[config.mk]
export PLATFORM = asap7
export DESIGN_NAME = imem_boot_loader
export DESIGN_NICKNAME = d
export VERILOG_FILES = /design/src/rtl/imem_boot_pkg.sv /design/src/rtl/byte_word_assembler.sv /design/src/rtl/imem_boot_loader.sv
export SDC_FILE = /design/constraint.sdc
export NUM_CORES = 1
export LEC_CHECK = 0
export ABC_AREA = 1
export BUFFER_PORTS_ARGS = -buffer_cell BUFx4_ASAP7_75t_R
export CORE_MARGIN = 1
export CORE_UTILIZATION = 56
export CORNER = BC
export CTS_BUF_LIST = BUFx8_ASAP7_75t_R
export CTS_CLUSTER_SIZE = 16
export DETAILED_ROUTE_END_ITERATION = 16
export HOLD_SLACK_MARGIN = 12.0
export PLACE_DENSITY = 0.85
export SLEW_MARGIN = 10
export SYNTH_ARGS = -nofsm -noshare
export SYNTH_HDL_FRONTEND = slang
export SYNTH_SLANG_ARGS = --single-unit
[constraint.sdc]
# times in ps, capacitances in fF
create_clock -name CLK -period 280 [get_ports CLK]
set_clock_uncertainty 10 [all_clocks]
set_input_delay 42 -clock CLK [delete_from_list [all_inputs] [get_ports CLK]]
set_output_delay 42 -clock CLK [all_outputs]
set_load 2 [all_outputs]
[src/rtl/imem_boot_pkg.sv]
// Shared types and constants for the instruction-memory boot loader.
package imem_boot_pkg;

  typedef enum logic [2:0] {
    S_IDLE,
    S_LEN,
    S_DATA,
    S_WRITE,
    S_DONE,
    S_ERR
  } state_e;

  localparam int BYTES_PER_WORD = 4;
  localparam int HDR_BYTES      = 2;

endpackage

[src/rtl/byte_word_assembler.sv]
// Packs accepted stream bytes little-endian into a 32-bit word.
// last_idx selects how many bytes make a word (1 -> 2-byte header, 3 -> data word).
// The word output already includes the byte being accepted, so the consumer can
// capture it in the same cycle word_valid pulses.
module byte_word_assembler (
  input  logic        clk,
  input  logic        rst_n,
  input  logic        clr,
  input  logic        in_fire,
  input  logic [7:0]  in_byte,
  input  logic [1:0]  last_idx,
  output logic        word_valid,
  output logic [31:0] word
);

  logic [1:0]  cnt_q, cnt_d;
  logic [31:0] word_q, word_d;

  // Insert the incoming byte at the current lane; wrap the counter after the last lane.
  always_comb begin
    cnt_d      = cnt_q;
    word_d     = word_q;
    word_valid = 1'b0;
    if (clr) begin
      cnt_d  = 2'd0;
      word_d = 32'd0;
    end else if (in_fire) begin
      word_d[{cnt_q, 3'b000} +: 8] = in_byte;
      if (cnt_q == last_idx) begin
        word_valid = 1'b1;
        cnt_d      = 2'd0;
      end else begin
        cnt_d = cnt_q + 2'd1;
      end
    end
  end

  assign word = word_d;

  // Byte counter and partial-word register.
  always_ff @(posedge clk or negedge rst_n) begin
    if (!rst_n) begin
      cnt_q  <= 2'd0;
      word_q <= 32'd0;
    end else begin
      cnt_q  <= cnt_d;
      word_q <= word_d;
    end
  end

endmodule

[src/rtl/imem_boot_loader.sv]
// Boot loader: receives a length-prefixed byte image, writes it into instruction
// memory from address 0 upward, and releases the core reset when the image is in.
module imem_boot_loader
  import imem_boot_pkg::*;
#(
  parameter int ADDR_W = 8,
  parameter int CNT_W  = 16
) (
  input  logic              CLK,
  input  logic              RST,
  input  logic              START,
  input  logic [7:0]        BYTE_IN,
  input  logic              BYTE_VALID,
  output logic              BYTE_READY,
  output logic              IMEM_WE,
  output logic [ADDR_W-1:0] IMEM_ADDR,
  output logic [31:0]       IMEM_WDATA,
  output logic              CORE_RST,
  output logic              DONE,
  output logic              ERR
);

  localparam logic [31:0] CAPACITY = 32'd1 << ADDR_W;

  state_e              state_q, state_d;
  logic [ADDR_W-1:0]   idx_q, idx_d;
  logic [CNT_W-1:0]    n_q, n_d;
  logic [31:0]         wdata_q, wdata_d;

  logic                fire;
  logic                asm_clr;
  logic [1:0]          asm_last;
  logic                asm_valid;
  logic [31:0]         asm_word;
  logic [CNT_W-1:0]    hdr_n;

  assign BYTE_READY = (state_q == S_LEN) || (state_q == S_DATA);
  assign fire       = BYTE_VALID && BYTE_READY;
  assign asm_last   = (state_q == S_LEN) ? 2'(HDR_BYTES - 1) : 2'(BYTES_PER_WORD - 1);
  assign hdr_n      = asm_word[CNT_W-1:0];

  byte_word_assembler u_asm (
    .clk        (CLK),
    .rst_n      (RST),
    .clr        (asm_clr),
    .in_fire    (fire),
    .in_byte    (BYTE_IN),
    .last_idx   (asm_last),
    .word_valid (asm_valid),
    .word       (asm_word)
  );

  // Next-state logic; a (re)start clears the word index and the byte counter.
  always_comb begin
    state_d = state_q;
    idx_d   = idx_q;
    n_d     = n_q;
    wdata_d = wdata_q;
    asm_clr = 1'b0;
    case (state_q)
      S_IDLE, S_DONE: begin
        if (START) begin
          state_d = S_LEN;
          idx_d   = '0;
          asm_clr = 1'b1;
        end
      end
      S_LEN: begin
        if (asm_valid) begin
          n_d = hdr_n;
          if (hdr_n == '0)                 state_d = S_DONE;
          else if (32'(hdr_n) > CAPACITY)  state_d = S_ERR;
          else                             state_d = S_DATA;
        end
      end
      S_DATA: begin
        if (asm_valid) begin
          wdata_d = asm_word;
          state_d = S_WRITE;
        end
      end
      S_WRITE: begin
        if (32'(idx_q) + 32'd1 == 32'(n_q)) begin
          state_d = S_DONE;
        end else begin
          idx_d   = idx_q + 1'b1;
          state_d = S_DATA;
        end
      end
      S_ERR:   state_d = S_ERR;
      default: state_d = S_IDLE;
    endcase
  end

  // FSM state, word index, header count and write-data registers.
  always_ff @(posedge CLK or negedge RST) begin
    if (!RST) begin
      state_q <= S_IDLE;
      idx_q   <= '0;
      n_q     <= '0;
      wdata_q <= 32'd0;
    end else begin
      state_q <= state_d;
      idx_q   <= idx_d;
      n_q     <= n_d;
      wdata_q <= wdata_d;
    end
  end

  assign IMEM_WE    = (state_q == S_WRITE);
  assign IMEM_ADDR  = idx_q;
  assign IMEM_WDATA = wdata_q;
  assign CORE_RST   = (state_q == S_DONE);
  assign DONE       = (state_q == S_DONE);
  assign ERR        = (state_q == S_ERR);

endmodule

### Word level (Yosys, flattened, before mapping)

Index checks and enable logic that the tools add are counted.

| cells by class | value |
|---|---|
| order comparisons | 1 |
| reductions and logical operators | 11 |
| equal/unequal tests | 11 |
| shift operators | 2 |
| add/sub/neg operators | 4 |
| multiplexer cells | 22 |

Operators with widths:

| operator | count |
|---|---|
| 32-bit two-way mux | 2 |
| 32-bit bitwise mux | 1 |
| 8-bit by 7-bit variable shift with 32-bit output (first input constant) | 1 |
| 8-bit by 7-bit variable part select with 32-bit output | 1 |
| 3-bit two-way mux | 6 |
| 9-bit by 16-bit equality test with 1-bit output | 1 |
| 16-bit by 9-bit > comparator with 1-bit output (second input constant) | 1 |
| 16-bit logical NOT | 1 |
| 8-bit two-way mux | 2 |
| 8-bit case mux with 2 select lines | 1 |
| 3-bit case mux with 5 select lines | 1 |
| 8-bit by 1-bit adder with 9-bit output (second input constant) | 1 |
| 8-bit by 1-bit adder with 8-bit output (second input constant) | 1 |
| 2-bit two-way mux | 4 |
| 2-bit != test (second input constant) | 4 |
| 5-bit negator with 7-bit output | 1 |
| 3-bit by 2-bit equality test with 1-bit output (second input constant) | 2 |
| 3-bit equality test (second input constant) | 2 |
| 3-bit AND reduction | 2 |
| 1-bit two-way mux | 5 |
| 2-bit AND reduction | 2 |
| 2-bit nonzero test | 2 |
| 3-bit by 1-bit equality test with 1-bit output (second input constant) | 1 |
| 3-bit logical NOT | 1 |
| 5 further kinds | 5 |

| word-level totals | value |
|---|---|
| output and inout port bits | 45 |
| register bits after elaboration | 93 |
| input port bits | 12 |

### Depth between registers and ports, before layout

| logic depth | value |
|---|---|
| depth after elaboration | 10 |
| gate-level depth with buffers | 16 |
| gate-level depth less buffers | 15 |

### Modules after synthesis

From an unflattened synthesis, not the netlist that was laid out.

| second synthesis, totals | value |
|---|---|
| cells, all modules | 604 |
| area total of the unflattened synthesis | 83.981 µm² |

Modules (own cells, without submodules):

| module | cells each | sequential area each (µm²) | area an instance (µm²) | times used |
|---|---|---|---|---|
| imem_boot_loader | 389 | 22.366 | 53.450 | 1 |
| byte_word_assembler | 215 | 12.889 | 30.531 | 1 |

### Least setup slack after synthesis

Ideal clock, no wire load.

| path | value |
|---|---|
| kind | register -> register |
| from | reg state_q[0] |
| to | reg state_q[1] |
| clock period less this slack | 282.6 ps |
| library setup time | 14.9 ps |
| arrival time | 257.7 ps |
| slack | -2.6 ps |
| buffers on the path | 1 |
| cell stages (with the launch flop) | 15 |
| cell sequence | DFFASRHQNx1 > INVx3 > NAND2x2 > NOR2x2 > OAI21x1 > BUFx6f > NAND2x1 > NAND2x1 > OAI21x1 > AND2x2 > NAND2x2 > NOR2x2 > NOR3x1 > OAI21x1 > NAND2x2 |

| between the ends | value |
|---|---|
| longest elaborated chain between the ends | 10 |

Ends and longest elaborated chain:

| element | RTL line | text |
|---|---|---|
| start, declared | imem_boot_loader.sv:25 | `state_e state_q, state_d;` |
| start signal, assigned | imem_boot_loader.sv:103 | `state_q <= state_d;` |
| 3-bit by 1-bit equality test with 1-bit output or 3-bit by 2-bit equality test with 1-bit output (tied branches) | imem_boot_loader.sv:37, imem_boot_loader.sv:39, imem_boot_loader.sv:60 |  |
| 1-bit logical OR | imem_boot_loader.sv:37 | `assign BYTE_READY = (state_q == S_LEN) \|\| (state_q == S_DATA);` |
| 1-bit logical AND | imem_boot_loader.sv:38 | `assign fire = BYTE_VALID && BYTE_READY;` |
| 32-bit two-way mux | byte_word_assembler.sv:27 | `end else if (in_fire) begin` |
| 32-bit two-way mux | byte_word_assembler.sv:24 | `if (clr) begin` |
| 16-bit by 9-bit > comparator with 1-bit output | imem_boot_loader.sv:72 | `else if (32'(hdr_n) > CAPACITY) state_d = S_ERR;` |
| 3-bit two-way mux | imem_boot_loader.sv:72 |  |
| 3-bit two-way mux | imem_boot_loader.sv:71 | `if (hdr_n == '0) state_d = S_DONE;` |
| 3-bit two-way mux | imem_boot_loader.sv:69 | `if (asm_valid) begin` |
| 3-bit case mux with 5 select lines | imem_boot_loader.sv:60 | `case (state_q)` |

Several ways; a longest one is shown, not always the timed one. The select of a mux whose other input is x is not followed.
A chain may end at the register's enable or synchronous reset.

### Worst setup path in the final report

Same ends and word-level chain as after synthesis.

==> flow_summary.json <==
{
  "clk_path_buf_depth": 2,
  "gp_congestion": 0.582,
  "yosysWarningCount": 1,
  "r2r_start": "state_q[0]",
  "power_mw": 0.797,
  "outcome": "finished, final reports clean",
  "critPathLaunchType": "register",
  "p_sw_frac": 0.266,
  "synth.avg_cell_area_um2": 0.130,
  "dr.pass1.iters": 4,
  "vdd_ir_drop_max_mv": 3.11,
  "synth_seq_area_share": 0.428,
  "grt_pass1_wl_mm": 2.44,
  "rsz0062_at_grt": "yes",
  "clk_pin_slew_ps": 13,
  "final_nets": 795,
  "fillers": 742,
  "crit_type": "reg2reg",
  "drive_gt1_frac": 0.219,
  "drc": 0,
  "critPathMaxFanout": 12,
  "die_h_um": 14.1,
  "die_w_um": 14.1,
  "worst-endpoint-required_ps": 299,
  "vias": 5544,
  "clkPwrFrac": 0.450,
  "p_leak_nw": 62.5,
  "switchingPower_mw": 0.212,
  "postRouteAntennaNets": 0,
  "p_comb_frac": 0.079,
  "period_minus_slack_ps": 276,
  "syn_to_final_growth_pct": 17.8,
  "finalHoldViolations": 0,
  "start_util": 0.573,
  "grt_max_degree": 94,
  "setup.worst_path.end_class": "register",
  "root_buffer": "BUFx8",
  "setup_tns_ps": 0,
  "yosysUniqueCellTypes": 26,
  "insertion_delay_ps": 42,
  "drt-total-wl_mm": 1.49,
  "arrival_ps": 295,
  "ios": 57,
  "wire_per_inst_um": 1.71,
  "finalMaxSlewViolations": 0,
  "h-tree-depth": 3,
  "synth_cells": 633,
  "syn_area_um2": 82.3,
  "dieArea_um2": 199,
  "powerDensity_nw_per_um2": 8220,
  "io_buffers": 56,
  "clock_sinks": 93,
  "first_iter_violations": 114,
  "fmax_mhz": 3620,
  "cts_tree": "built",
  "setup_violations": 0,
  "grt_overflow_total": 0,
  "antenna-diode-count": 0,
  "hp-class": "in2async",
  "rows": 44,
  "grt_pass1_vias": 5075,
  "numCtsBuffers": 9,
  "grt_usage": 0.0960,
  "internal_power_mw": 0.585,
  "r2r-end": "state_q[1]",
  "reg2reg_depth": 13,
  "drv_cap": 0,
  "core_um2": 144,
  "finalCritPeriodShare": 0.985,
  "synth-seq-cells": 93,
  "rrSetupSlack_ps": 4,
  "worstMarginPinSlew_ps": 251,
  "slew_headroom": 0.215,
  "pwr-share-seq": 0.470,
  "via_per_inst": 6.34,
  "cts.hold.buffers_added": 0,
  "dp_hpwl_mm": 1.12
}
-- cell type report --
class	count	area, um2	share of cell area
multi-input cells	378	38.0	0.392
flip-flops and latches	93	35.3	0.363
repair buffers	98	9.91	0.102
inverters	110	4.96	0.0511
tie cells	93	4.07	0.0419
well taps	88	2.57	0.0265
clock buffers	12	2.10	0.0216
clock inverters	2	0.117	0.00120
-- power groups by stage --
stage / logic [mW] / clock network [mW] / registers, mW
3_5_place_dp: 0.0618 / 0 / 0.383
3_3_place_gp: 0.0612 / 0 / 0.383
4_1_cts: 0.0620 / 0.363 / 0.375
6_report: 0.0631 / 0.359 / 0.375
5_1_grt: 0.0670 / 0.378 / 0.375
2_1_floorplan: 0.0399 / 0 / 0.382
-- registers in the layout, summed over array words and instances, names as in the netlist --
register	cells
IMEM_WDATA	32
u_asm.word_q	32
n_q	16
IMEM_ADDR	8
state_q	3
u_asm.cnt_q	2
-- Yosys cell counts --
master | number | area, um2
AO21x1 | 56 | 4.90
NAND3x1 | 12 | 1.92
AND3x1 | 16 | 1.40
XOR2x2 | 10 | 1.60
AO32x1 | 1 | 0.117
INVx1 | 104 | 4.55
BUFx4 | 1 | 0.102
NOR3x1 | 3 | 0.481
INVx2 | 3 | 0.175
BUFx4f | 2 | 0.233
BUFx6f | 4 | 0.583
NAND2x2 | 6 | 0.875
NAND2x1 | 113 | 9.89
NOR2x2 | 4 | 0.583
NOR2x1 | 67 | 5.86
DFFASRHQNx1 | 93 | 35.3
OA211x2 | 16 | 1.87
AOI21x1 | 17 | 1.98
XNOR2x2 | 4 | 0.642
AND2x2 | 12 | 1.05
BUFx2 | 35 | 2.55
OAI21x1 | 36 | 4.20
INVx3 | 3 | 0.219
OR3x1 | 5 | 0.437
TIEHIx1 | 1 | 0.0437
BUFx3 | 9 | 0.787
-- worst max-delay path, stage by stage, from the launching register on --
cell and delay, ps:
DFFASRHQNx1 58, INVx3 19, NAND3x2 10, AOI21x1 27, BUFx6f 26, NAND2x1 8
NAND2x1 14, OAI21x1 11, AND2x2 20, NAND2x2 12, NOR2x2 12, NOR3x1 12
OAI21x1 11, NAND2x2 9
-- stage by stage --
step                       util  worst slack [ps]  hold slack [ps]  std cells  instance area (um2)
after CTS                 0.666              1.44             24.1        863                 95.6
final                     0.675              4.10             3.39        874                 97.0
after global placement    0.650              7.30             28.1        849                 93.4
after global routing      0.675             -3.80             14.4        874                 97.0
after detailed placement  0.650              3.05             28.1        849                 93.4
after floorplan               -             -2.59             15.1        725                 86.3
-- placed cells by master, fill, tap and decap left out, types with 12 or more instances in the layout --
cell type / count
DFFASRHQNx1: 93
OAI21x1: 36
OA211x2: 16
INVx1: 104
BUFx4: 56
AOI21x1: 17
TIEHIx1: 93
BUFx3: 33
NAND2x1: 113
AO21x1: 56
AND3x1: 15
NOR2x1: 67
BUFx8: 12
-- logic make-up (layout without fill, tap and decap cells) --
group / count (synthesis) / count (layout) / synth area share
xor gates and xnor gates: 14 / 14 / 0.0273
other: 1 / 93 / 0.000531
AOI/OAI and AO/OA: 126 / 126 / 0.159
and+or+nand+nor: 238 / 238 / 0.273
buffers and inverters: 161 / 222 / 0.112
DFF: 93 / 93 / 0.428
-- worst max-delay path by stage --
stage | cells after the start | from | end | slack [ps]
6_report | 13 | state_q[0] | state_q[1] | 4
5_1_grt | 15 | state_q[0] | state_q[1] | -4
4_1_cts | 13 | state_q[2] | state_q[1] | 1
3_5_place_dp | 13 | state_q[2] | state_q[1] | 3
3_3_place_gp | 13 | state_q[2] | state_q[1] | 7
2_1_floorplan | 14 | state_q[0] | state_q[1] | -3
-- repair_timing --
action | in CTS | in global routing
endpoints found under the setup margin | 0 | 11
gates resized for setup | 0 | 4
setup buffers | 0 | 11
-- routing by layer --
layer / up-vias / wire length, um / track usage
M1: 2124 / - / -
M2: 3056 / 528 / 0.215
M3: 315 / 791 / 0.201
M4: 49 / 124 / 0.0188
M5: 0 / 50 / 0.0340
M6: 0 / 0 / 0
M7: - / 0 / 0
Note: power is estimated with default switching activity, not from simulation.
